`config.mk`:
```
export PLATFORM = ihp-sg13g2
export DESIGN_NAME = writeback_stage
export DESIGN_NICKNAME = d
export VERILOG_FILES = /design/src/rtl/y86_pkg.sv /design/src/rtl/wb_pipe_reg.sv /design/src/rtl/writeback_stage.sv
export SDC_FILE = /design/constraint.sdc
export NUM_CORES = 1
export LEC_CHECK = 0
export CAP_MARGIN = 25
export CORE_MARGIN = 24
export CORE_UTILIZATION = 40
export CTS_BUF_LIST = sg13g2_buf_8
export CTS_CLUSTER_SIZE = 7
export DETAILED_ROUTE_END_ITERATION = 7
export DONT_BUFFER_PORTS = 1
export GPL_TIMING_DRIVEN = 0
export PLACE_DENSITY_LB_ADDON = 0.2
export SLEW_MARGIN = 5
export SYNTH_ARGS = -nofsm -noshare
export SYNTH_HDL_FRONTEND = slang
export SYNTH_SLANG_ARGS = --single-unit
```
`constraint.sdc`:
```
create_clock -name clk_i -period 3.8 [get_ports clk_i]
set_clock_uncertainty 0.1 [all_clocks]
set_input_delay 0.76 -clock clk_i [delete_from_list [all_inputs] [get_ports clk_i]]
set_output_delay 0.76 -clock clk_i [all_outputs]
set_load 0.1 [all_outputs]
```
`src/rtl/y86_pkg.sv`:
```
// Shared Y86-64 encodings for the pipeline: instruction codes, status codes,
// register ids and the writeback status-machine states.
package y86_pkg;

   localparam logic [3:0] ICODE_HALT   = 4'h0;
   localparam logic [3:0] ICODE_NOP    = 4'h1;
   localparam logic [3:0] ICODE_RRMOVQ = 4'h2;
   localparam logic [3:0] ICODE_IRMOVQ = 4'h3;
   localparam logic [3:0] ICODE_RMMOVQ = 4'h4;
   localparam logic [3:0] ICODE_MRMOVQ = 4'h5;
   localparam logic [3:0] ICODE_OPQ    = 4'h6;
   localparam logic [3:0] ICODE_JXX    = 4'h7;
   localparam logic [3:0] ICODE_CALL   = 4'h8;
   localparam logic [3:0] ICODE_RET    = 4'h9;
   localparam logic [3:0] ICODE_PUSHQ  = 4'hA;
   localparam logic [3:0] ICODE_POPQ   = 4'hB;

   localparam logic [2:0] STAT_AOK = 3'd1;
   localparam logic [2:0] STAT_HLT = 3'd2;
   localparam logic [2:0] STAT_ADR = 3'd3;
   localparam logic [2:0] STAT_INS = 3'd4;

   localparam logic [3:0] REG_RSP  = 4'h4;
   localparam logic [3:0] REG_NONE = 4'hF;

   typedef enum logic {
      ST_RUN    = 1'b0,
      ST_HALTED = 1'b1
   } wb_state_t;

   // A data-memory fault overrides whatever status the instruction carried.
   function automatic logic [2:0] resolve_stat(input logic [2:0] stat, input logic dmem_error);
      return dmem_error ? STAT_ADR : stat;
   endfunction

endpackage

```
`src/rtl/wb_pipe_reg.sv`:
```
// W pipeline register: holds the memory-stage result for writeback, with
// hold (stall/halt), bubble insertion and asynchronous reset to a bubble.
module wb_pipe_reg
   import y86_pkg::*;
#(
   parameter int DATA_W = 64,
   parameter int REG_AW = 4
) (
   input  logic              clk,
   input  logic              rst,
   input  logic              hold,
   input  logic              bubble,
   input  logic              vld,
   input  logic [3:0]        icode,
   input  logic [2:0]        stat,
   input  logic [REG_AW-1:0] dst_e,
   input  logic [REG_AW-1:0] dst_m,
   input  logic [DATA_W-1:0] val_e,
   input  logic [DATA_W-1:0] val_m,
   output logic              vld_p1,
   output logic [3:0]        icode_p1,
   output logic [2:0]        stat_p1,
   output logic [REG_AW-1:0] dst_e_p1,
   output logic [REG_AW-1:0] dst_m_p1,
   output logic [DATA_W-1:0] val_e_p1,
   output logic [DATA_W-1:0] val_m_p1
);

   // M -> W boundary; hold outranks bubble so a stalled slot is never lost
   always_ff @(posedge clk or posedge rst) begin
      if (rst) begin
         vld_p1   <= 1'b0;
         icode_p1 <= ICODE_NOP;
         stat_p1  <= STAT_AOK;
         dst_e_p1 <= '1;
         dst_m_p1 <= '1;
         val_e_p1 <= '0;
         val_m_p1 <= '0;
      end else if (hold) begin
         vld_p1   <= vld_p1;
      end else if (bubble) begin
         vld_p1   <= 1'b0;
         icode_p1 <= ICODE_NOP;
         stat_p1  <= STAT_AOK;
         dst_e_p1 <= '1;
         dst_m_p1 <= '1;
         val_e_p1 <= '0;
         val_m_p1 <= '0;
      end else begin
         vld_p1   <= vld;
         icode_p1 <= icode;
         stat_p1  <= stat;
         dst_e_p1 <= dst_e;
         dst_m_p1 <= dst_m;
         val_e_p1 <= val_e;
         val_m_p1 <= val_m;
      end
   end

endmodule

```
`src/rtl/writeback_stage.sv`:
```
// Y86-64 writeback stage: W register, register-file write ports and forwarding
// taps, sticky halt status machine and saturating retired-instruction counter.
module writeback_stage
   import y86_pkg::*;
#(
   parameter int DATA_W = 64,
   parameter int REG_AW = 4,
   parameter int CNT_W  = 32
) (
   input  logic              clk_i,
   input  logic              rst_i,
   input  logic              stall_i,
   input  logic              bubble_i,
   input  logic              valid_i,
   input  logic [3:0]        icode_i,
   input  logic [2:0]        stat_i,
   input  logic              dmem_error_i,
   input  logic [DATA_W-1:0] valE_i,
   input  logic [DATA_W-1:0] valM_i,
   input  logic [REG_AW-1:0] dstE_i,
   input  logic [REG_AW-1:0] dstM_i,
   output logic              rf_we_e_o,
   output logic [REG_AW-1:0] rf_addr_e_o,
   output logic [DATA_W-1:0] rf_data_e_o,
   output logic              rf_we_m_o,
   output logic [REG_AW-1:0] rf_addr_m_o,
   output logic [DATA_W-1:0] rf_data_m_o,
   output logic [2:0]        w_stat_o,
   output logic [2:0]        stat_o,
   output logic              halted_o,
   output logic [CNT_W-1:0]  retired_o
);

   localparam logic [REG_AW-1:0] W_REG_NONE = '1;

   function automatic logic [CNT_W-1:0] sat_inc(input logic [CNT_W-1:0] cnt);
      return (&cnt) ? cnt : cnt + CNT_W'(1);
   endfunction

   logic              vld_p1;
   logic [3:0]        icode_p1;
   logic [2:0]        stat_p1;
   logic [REG_AW-1:0] dst_e_p1;
   logic [REG_AW-1:0] dst_m_p1;
   logic [DATA_W-1:0] val_e_p1;
   logic [DATA_W-1:0] val_m_p1;

   wb_state_t         state_q;
   wb_state_t         state_d;
   logic [2:0]        stat_q;
   logic [2:0]        stat_d;
   logic [CNT_W-1:0]  retired_q;
   logic              halted;
   logic              w_live;
   logic              unused_icode;

   assign halted = (state_q == ST_HALTED);

   wb_pipe_reg #(
      .DATA_W (DATA_W),
      .REG_AW (REG_AW)
   ) u_pipe_reg (
      .clk      (clk_i),
      .rst      (rst_i),
      .hold     (halted | stall_i),
      .bubble   (bubble_i),
      .vld      (valid_i),
      .icode    (icode_i),
      .stat     (resolve_stat(stat_i, dmem_error_i)),
      .dst_e    (dstE_i),
      .dst_m    (dstM_i),
      .val_e    (valE_i),
      .val_m    (valM_i),
      .vld_p1   (vld_p1),
      .icode_p1 (icode_p1),
      .stat_p1  (stat_p1),
      .dst_e_p1 (dst_e_p1),
      .dst_m_p1 (dst_m_p1),
      .val_e_p1 (val_e_p1),
      .val_m_p1 (val_m_p1)
   );

   // Icode travels with the slot for debug visibility only.
   assign unused_icode = ^icode_p1;

   // W stage outputs: a live slot is a real, healthy instruction while running
   assign w_live      = vld_p1 & (stat_p1 == STAT_AOK) & ~halted;
   assign rf_we_m_o   = w_live & (dst_m_p1 != W_REG_NONE);
   assign rf_we_e_o   = w_live & (dst_e_p1 != W_REG_NONE)
                        & ~((dst_e_p1 == dst_m_p1) & rf_we_m_o);
   assign rf_addr_e_o = dst_e_p1;
   assign rf_data_e_o = val_e_p1;
   assign rf_addr_m_o = dst_m_p1;
   assign rf_data_m_o = val_m_p1;
   assign w_stat_o    = stat_p1;
   assign stat_o      = stat_q;
   assign halted_o    = halted;
   assign retired_o   = retired_q;

   always_ff @(posedge clk_i or posedge rst_i) begin
      if (rst_i) begin
         state_q <= ST_RUN;
         stat_q  <= STAT_AOK;
      end else begin
         state_q <= state_d;
         stat_q  <= stat_d;
      end
   end

   always_comb begin
      state_d = state_q;
      stat_d  = stat_q;
      case (state_q)
         ST_RUN: begin
            if (vld_p1 && (stat_p1 != STAT_AOK)) begin
               state_d = ST_HALTED;
               stat_d  = stat_p1;
            end
         end
         ST_HALTED: begin
            state_d = ST_HALTED;
         end
         default: begin
            state_d = ST_RUN;
         end
      endcase
   end

   // A stalled instruction is counted only on the edge that moves it out of W.
   always_ff @(posedge clk_i or posedge rst_i) begin
      if (rst_i) begin
         retired_q <= '0;
      end else if (w_live && !stall_i) begin
         retired_q <= sat_inc(retired_q);
      end
   end

endmodule

```
==> metrics.cfg, run 1 <==
[sta]
hold_violations=0
slew-limit-headroom=0.470
rsz0062_at_grt=false
final.setup.tns_ps=0
fmax_ghz=0.330
fin_crit_sh=0.798
holdWs_ps=211
finalCriticalPeriod_ps=3030
drv_fanout=1
drv_slew=0
tightest_slew_ps=1330
setup-violations-final=0

[global_routing]
grt_start_max_net_pins=17
grt_pass1_wl_um=53100
grt_pass1_vias=6396
antenna_found_initial=0
grt_overflow=0
track_usage=0.0877

[clock_tree]
post_cts_resized=0
numCtsBuffers=49
clock_sinks=176
max-clock-path-buffers=3
ctsHtreeMaxLevel=5
ctsHoldBuffers=0
cts_setup_buffers=0
clock_latency_ps=310
root_buffer=buf_8
cts_tree=built
cts.reportedPaths.clkPinSlew_ps=30

[detailed_routing]
wire_per_inst_um=39.5
antenna_left=0
dr_total_vias=5987
metal3_length_um=18800
drtPass1Iterations=4
drt-metal2-wl_um=18600
vias_per_cell=6.26
drtIter0Drc=269
dr_wl_metal4_um=457
wl_um=37800
drc=0

[worst_setup_path]
arrival_ps=2170
worstPathRequired_ps=2940
worst-setup-path-type=reg -> out
cp-end-kind=output port
critPathMaxFanout=7
startpoint_type=register

[logic_synthesis]
synth.largest_area_cell=dfrbpq_1
ys_ff_latch=176
synth_area_leaders=dfrbpq_1 (60%), o21ai_1 (9.2%), nand2b_1 (8.4%)
synth_area_um2=14300
ys_seq_area_frac=0.603
ys_types=32
synthCells=812
synth_nets=961
yosys_warnings=1
syn_avg_cell_area_um2=17.6
yosysTopAreaCellShare=0.603

[die]
tap_cells=0
num_rows=49
coreArea_um2=34900
die_y_um=237
die_w_um=237
start_util=0.409
die_area_um2=56200
ioPinCount=326

[layout]
final_layout_size_suffix_gt1_frac=0.0658
n_antenna_cell=0
area_delta_synth_final_pct=12.8
fin_nets=1092
final_util=0.462

[status]
outcome=finished with violations
violations=max-fanout violations

[placement]
dp_hpwl_um=31100
port_buffers=0
gp_congestion=0.587

[power_and_ir_drop]
ir_drop_mv=4.55
p_leak_nw=1260
p_per_area_nw_per_um2=465

[hold_path]
min_path_type=reg -> reg

[job]
drv_cap=0

==> where the power goes <==
part	switching (W)	total (W)	internal [W]
combinational	0.000417	0.000633	0.000216
clock	0.000555	0.00151	0.000957
sequential	0.00208	0.00535	0.00327
==> layout make-up <==
cell class / count / area [µm²]
Buffer: 56 / 434
Clock buffer: 49 / 1160
Clock inverter: 16 / 87.1
Fill cell: 2054 / 18800
Inverter: 27 / 149
Multi-Input combinational cell: 553 / 5100
Sequential cell: 176 / 8620
Timing Repair Buffer: 80 / 581
==> worst max-delay path, stage by stage, from the launching register on <==
cell and delay, ps:
dfrbpq_1 450, nor2b_1 110, buf_1 170, nand2_1 110, nor3_1 1030
==> layer usage <==
| layer | track usage | share of wire |
|---|---|---|
| Metal5 | 0 | 0 |
| Metal4 | 0 | 0.012 |
| Metal3 | 0.154 | 0.50 |
| Metal2 | 0.201 | 0.49 |
==> stage by stage <==
stage,instance area [µm²],instances,setup slack (ps),total power [W]
2_1_floorplan,14300,812,1210,0.00571
4_1_cts,16100,957,724,0.00754
6_report,16100,957,768,0.00750
3_3_place_gp,14300,812,584,0.00600
3_5_place_dp,14900,892,1060,0.00603
5_1_grt,16100,957,626,0.00774
==> path summary, 6_finish.rpt <==
path	start	endpoint	slack, ps	depth (start not counted)
setup / recovery	halted_o$_DFF_PP0_	rf_we_e_o	770	4
hold reg to reg	stat_o[0]$_DFFE_PP1P_	stat_o[0]$_DFFE_PP1P_	210	2
hold / removal	stat_o[0]$_DFFE_PP1P_	stat_o[0]$_DFFE_PP1P_	210	2
max in group asynchronous	rst_i	u_pipe_reg.dst_m_p1[1]$_DFFE_PP1N_	2040	6
min in group asynchronous	rst_i	u_pipe_reg.val_e_p1[59]$_DFFE_PP0N_	880	3
setup reg to reg	halted_o$_DFF_PP0_	u_pipe_reg.val_e_p1[39]$_DFFE_PP0N_	1530	8
==> synthesized netlist by cell type, drive strengths merged <==
master,count
a21o,3
a21oi,7
a22oi,4
and2,2
and3,2
and4,6
buf,56
dfrbpq,176
inv,27
mux2,5
nand2,147
nand2b,133
nand3,7
nand3b,1
nand4,7
nor2,13
nor2b,6
nor3,16
nor4,14
o21ai,145
or2,3
or3,8
or4,2
xnor2,11
xor2,11
==> cell families (layout without fill, tap and decap cells) <==
family,after synthesis,after routing,share of synthesized area
xor gates and xnor gates,22,22,0.0223
DFF,176,176,0.603
AOI/OAI and AO/OA,159,159,0.102
and+or+nand+nor,367,367,0.226
muxes,5,5,0.00634
buffers and inverters,83,228,0.0406
==> placed cells by master (no fill, tap or decap) <==
master,n
dfrbpq_1,176
nand2_1,147
o21ai_1,145
nand2b_1,133
buf_1,132
buf_8,50
inv_1,42
nor3_1,13
nor2_1,12
xnor2_1,11
xor2_1,11
nor4_1,10
or3_1,8
nand3_1,7
nand4_1,7
a21oi_1,7
nor2b_1,6
and4_1,6
mux2_1,5
a22oi_1,4
nor4_2,4
or2_1,3
nor3_2,3
a21o_1,3
buf_2,2
and3_1,2
and2_1,2
nor2_2,1
buf_4,1
nand3b_1,1
inv_2,1
or4_1,1
or4_2,1
==> state kept, by name (all words and copies together) (netlist names) <==
signal	count
stat_o	3
halted_o	1
u_pipe_reg.stat_p1	3
u_pipe_reg.val_m_p1	64
u_pipe_reg.dst_m_p1	4
u_pipe_reg.dst_e_p1	4
retired_o	32
u_pipe_reg.val_e_p1	64
u_pipe_reg.vld_p1	1
(Power assumes the default switching activity.)
==> inputs of run 2 (changes only) <==
- clock period: 3.8 -> 3 ns (I/O delays scaled with it)
==> metrics.cfg, run 2 (synthesized netlist as in run 1, its figures left out) <==
[global_routing]
grt_pass1_wl_um=53100
antenna_found_initial=0
grt_pass1_vias=6396
track_usage=0.0877
grt_start_max_net_pins=17
grt_overflow=0

[sta]
rsz0062_at_grt=false
slew-limit-headroom=0.646
holdWs_ps=211
finalCriticalPeriod_ps=2550
setup-violations-final=0
tightest_slew_ps=887
drv_slew=0
drv_fanout=1
fmax_ghz=0.392
hold_violations=0
fin_crit_sh=0.851

[detailed_routing]
drc=0
antenna_left=0
wire_per_inst_um=39.5
drtPass1Iterations=4
wl_um=37800
drtIter0Drc=269
dr_total_vias=5988
vias_per_cell=6.26

[worst_setup_path]
arrival_ps=1850
critPathTopFamily=simple AND/OR/NAND/NOR gates
worst_path_largest_cell_delay_ps=700
startpoint_type=register
worstPathRequired_ps=2300
critPathMaxFanout=7
cpMaxStageDelayCell=nor2_1
cp-end-kind=output port
worst-setup-path-type=reg -> out
path_cells=nor2b_1, buf_1, nand2_1, nor2_1
cp.buffers_inverters=1

[clock_tree]
cts_tree=built
cts.reportedPaths.clkPinSlew_ps=30
max-clock-path-buffers=3
clock_latency_ps=310
numCtsBuffers=49
root_buffer=buf_8
ctsHoldBuffers=0
ctsHtreeMaxLevel=5
clock_sinks=176

[power_and_ir_drop]
p_per_area_nw_per_um2=589
p_leak_nw=1260
power.total_w=0.00950
ir_drop_mv=5.76

[die]
die_area_um2=56200
die_w_um=237
tap_cells=0
start_util=0.409
coreArea_um2=34900
die_y_um=237
num_rows=49
ioPinCount=326

[layout]
area_delta_synth_final_pct=12.8
fin_area_um2=16100
n_antenna_cell=0
fin_nets=1092
final_layout_size_suffix_gt1_frac=0.0669
final_common_cell=dfrbpq_1
final_cell_mix=dfrbpq_1 (176), nand2_1 (147), o21ai_1 (145)

[placement]
port_buffers=0
dp_hpwl_um=31100
place_area_um2=14900
gp_congestion=0.587

[hold_path]
min_path_type=reg -> reg

[job]
drv_cap=0

[status]
outcome=finished with violations
violations=max-fanout violations

-- run 2: area by class of cell --
class | count | area (µm²)
plain buffers | 56 | 434
clock buffers | 49 | 1160
clock inverters | 16 | 87.1
fillers | 2053 | 18800
inverters | 27 | 149
multi-input cells | 553 | 5110
flip-flops and latches | 176 | 8620
repair buffers | 80 | 581
-- run 2: report_power, final --
group	switching (W)	internal, W	total, W
Sequential	0.00264	0.00414	0.00678
Clock	0.000703	0.00121	0.00192
Combinational	0.000530	0.000274	0.000804
Total	0.00387	0.00563	0.00950
-- run 2: worst register-to-register path: stages, from the launching register on --
cell and delay (ps):
dfrbpq_1 520, or2_1 190, buf_1 110, buf_1 230
buf_1 200, buf_1 290, buf_1 200, buf_1 200
o21ai_1 110
-- run 2: worst paths after layout --
kind                                       start                                  end  slack [ps]  cells after the start
min in group asynchronous                  rst_i  u_pipe_reg.val_e_p1[59]$_DFFE_PP0N_         720                      3
max in group asynchronous                  rst_i   u_pipe_reg.dst_m_p1[1]$_DFFE_PP1N_        1400                      6
hold / removal             stat_o[0]$_DFFE_PP1P_                stat_o[0]$_DFFE_PP1P_         210                      2
setup / recovery              halted_o$_DFF_PP0_                            rf_we_m_o         450                      4
setup reg to reg              halted_o$_DFF_PP0_  u_pipe_reg.val_e_p1[39]$_DFFE_PP0N_         730                      8
hold reg to reg            stat_o[0]$_DFFE_PP1P_                stat_o[0]$_DFFE_PP1P_         210                      2
-- run 2: routing by layer --
| metal | routed length, µm | share of wire | GRT usage |
|---|---|---|---|
| Metal4 | 457 | 0.012 | 0 |
| Metal5 | 0 | 0 | 0 |
| Metal2 | 18600 | 0.49 | 0.201 |
| Metal3 | 18800 | 0.50 | 0.154 |
-- run 2: per-stage QoR --
step	instances	TNS [ps]	worst slack, ps	util
after floorplan	812	0	571	-
after global placement	812	-4050	-55.5	0.409
after detailed placement	892	0	423	0.426
after CTS	957	0	83.5	0.462
after global routing	957	0	319	0.462
final	957	0	448	0.462
-- run 2: repair_timing --
| action | in CTS | in global routing |
|---|---|---|
| resized for setup | 0 | 1 |
| setup buffers | 0 | 0 |
| endpoints found under the setup margin | 0 | 1 |
==> inputs of run 3 (changes only) <==
==> constraint.sdc (replaced) <==
create_clock -name clk_i -period 3 [get_ports clk_i]
set_clock_uncertainty 0.1 [all_clocks]
set_input_delay 0.3 -clock clk_i [delete_from_list [all_inputs] [get_ports clk_i]]
set_output_delay 0.3 -clock clk_i [all_outputs]
set_load 0.1 [all_outputs]
==> metrics.cfg, run 3 (synthesized netlist as in run 1, its figures left out) <==
[layout]
n_antenna_cell=0
area_delta_synth_final_pct=27.3
fin_nets=1219
final_cell_mix=dfrbpq_1 (176), nand2_1 (147), o21ai_1 (145)
final_util=0.521
final_common_cell=dfrbpq_1
final_layout_size_suffix_gt1_frac=0.0581
fill_cells=1887

[detailed_routing]
drc=0
wl_um=39900
wire_per_inst_um=36.8
drtIter0Drc=280
drtPass1Iterations=4
vias_per_cell=6.16
dr_total_vias=6678
antenna_left=0

[worst_setup_path]
startpoint_type=register
critPathMaxFanout=7
worst-setup-path-type=reg -> out
worstPathRequired_ps=2600
cp-end-kind=output port
arrival_ps=2180

[global_routing]
track_usage=0.0920
antenna_found_initial=0
grt_start_max_net_pins=17
grt_overflow=0
grt_pass1_wl_um=56500
grt_pass1_vias=7015

[die]
ioPinCount=326
die_y_um=237
coreArea_um2=34900
die_area_um2=56200
start_util=0.409
tap_cells=0
die_w_um=237
num_rows=49

[clock_tree]
ctsHtreeMaxLevel=5
cts.reportedPaths.clkPinSlew_ps=30
max-clock-path-buffers=3
cts_setup_buffers=0
root_buffer=buf_8
clock_sinks=176
post_cts_resized=0
cts_tree=built
ctsHoldBuffers=126
clock_latency_ps=310
numCtsBuffers=49

[power_and_ir_drop]
p_leak_nw=1180
ir_drop_mv=8.41
power.total_w=0.00961
p_per_area_nw_per_um2=528

[sta]
drv_fanout=1
finalCriticalPeriod_ps=2580
tightest_slew_ps=1340
drv_slew=0
fin_crit_sh=0.861
fmax_ghz=0.387
rsz0062_at_grt=false
setup-violations-final=0
slew-limit-headroom=0.466
final.setup.tns_ps=0
hold_violations=0

[status]
violations=max-fanout violations
outcome=finished with violations

[placement]
port_buffers=0
gp_congestion=0.587
dp_hpwl_um=31100

[hold_path]
min_path_type=in -> reg

[job]
drv_cap=0

[run 3: cell count changes in the layout (fill, tap and decap cells not counted), sizes merged]
cell         delta
dlygate4sd3   +127
[run 3: final timing paths]
check | from | to | slack (ps) | cells after the start
max in group asynchronous | rst_i | u_pipe_reg.dst_m_p1[0]$_DFFE_PP1N_ | 1690 | 6
min in group asynchronous | rst_i | u_pipe_reg.val_e_p1[59]$_DFFE_PP0N_ | 420 | 3
min reg2reg | stat_o[0]$_DFFE_PP1P_ | stat_o[0]$_DFFE_PP1P_ | 210 | 2
max | halted_o$_DFF_PP0_ | rf_we_e_o | 420 | 4
max reg2reg | halted_o$_DFF_PP0_ | u_pipe_reg.val_m_p1[0]$_DFFE_PP0N_ | 730 | 8
min | valM_i[46] | u_pipe_reg.val_m_p1[46]$_DFFE_PP0N_ | 20 | 2
[run 3: per-stage QoR]
step | hold slack (ps) | setup slack [ps] | std cells | instance area (µm²)
floorplan | 179 | 871 | 812 | 14300
global placement | 203 | 244 | 812 | 14300
detailed placement | 205 | 687 | 892 | 14900
CTS | 0.746 | 384 | 1083 | 18200
global route | 0.496 | 286 | 1084 | 18200
finish | 17.6 | 418 | 1084 | 18200
[run 3: critical path: stages, from the launching register on]
cell	delay, ps
dfrbpq_1	450
nor2b_1	110
buf_1	170
nand2_1	110
nor3_1	1040
[run 3: final cells by class]
cell class              count  area (µm²)  area share
multi-input cells         553        5100       0.280
plain buffers              56         434      0.0238
repair buffers            207        2650       0.146
clock buffers              49        1160      0.0635
clock inverters            16        87.1     0.00478
inverters                  27         149     0.00817
flip-flops and latches    176        8620       0.474
[run 3: routing by layer]
metal | up-vias | GRT usage | share of wire | wire, µm
Metal3 | 123 | 0.157 | 0.48 | 19200
Metal4 | 0 | 0.000705 | 0.024 | 941
Metal1 | 3360 | - | - | -
Metal5 | - | 0 | 0 | 0
Metal2 | 3195 | 0.216 | 0.50 | 19800
[run 3: report_power, final]
group / switching (W) / total (W) / internal [W]
registers: 0.00264 / 0.00678 / 0.00414
clock network: 0.000697 / 0.00191 / 0.00121
logic: 0.000560 / 0.000922 / 0.000362
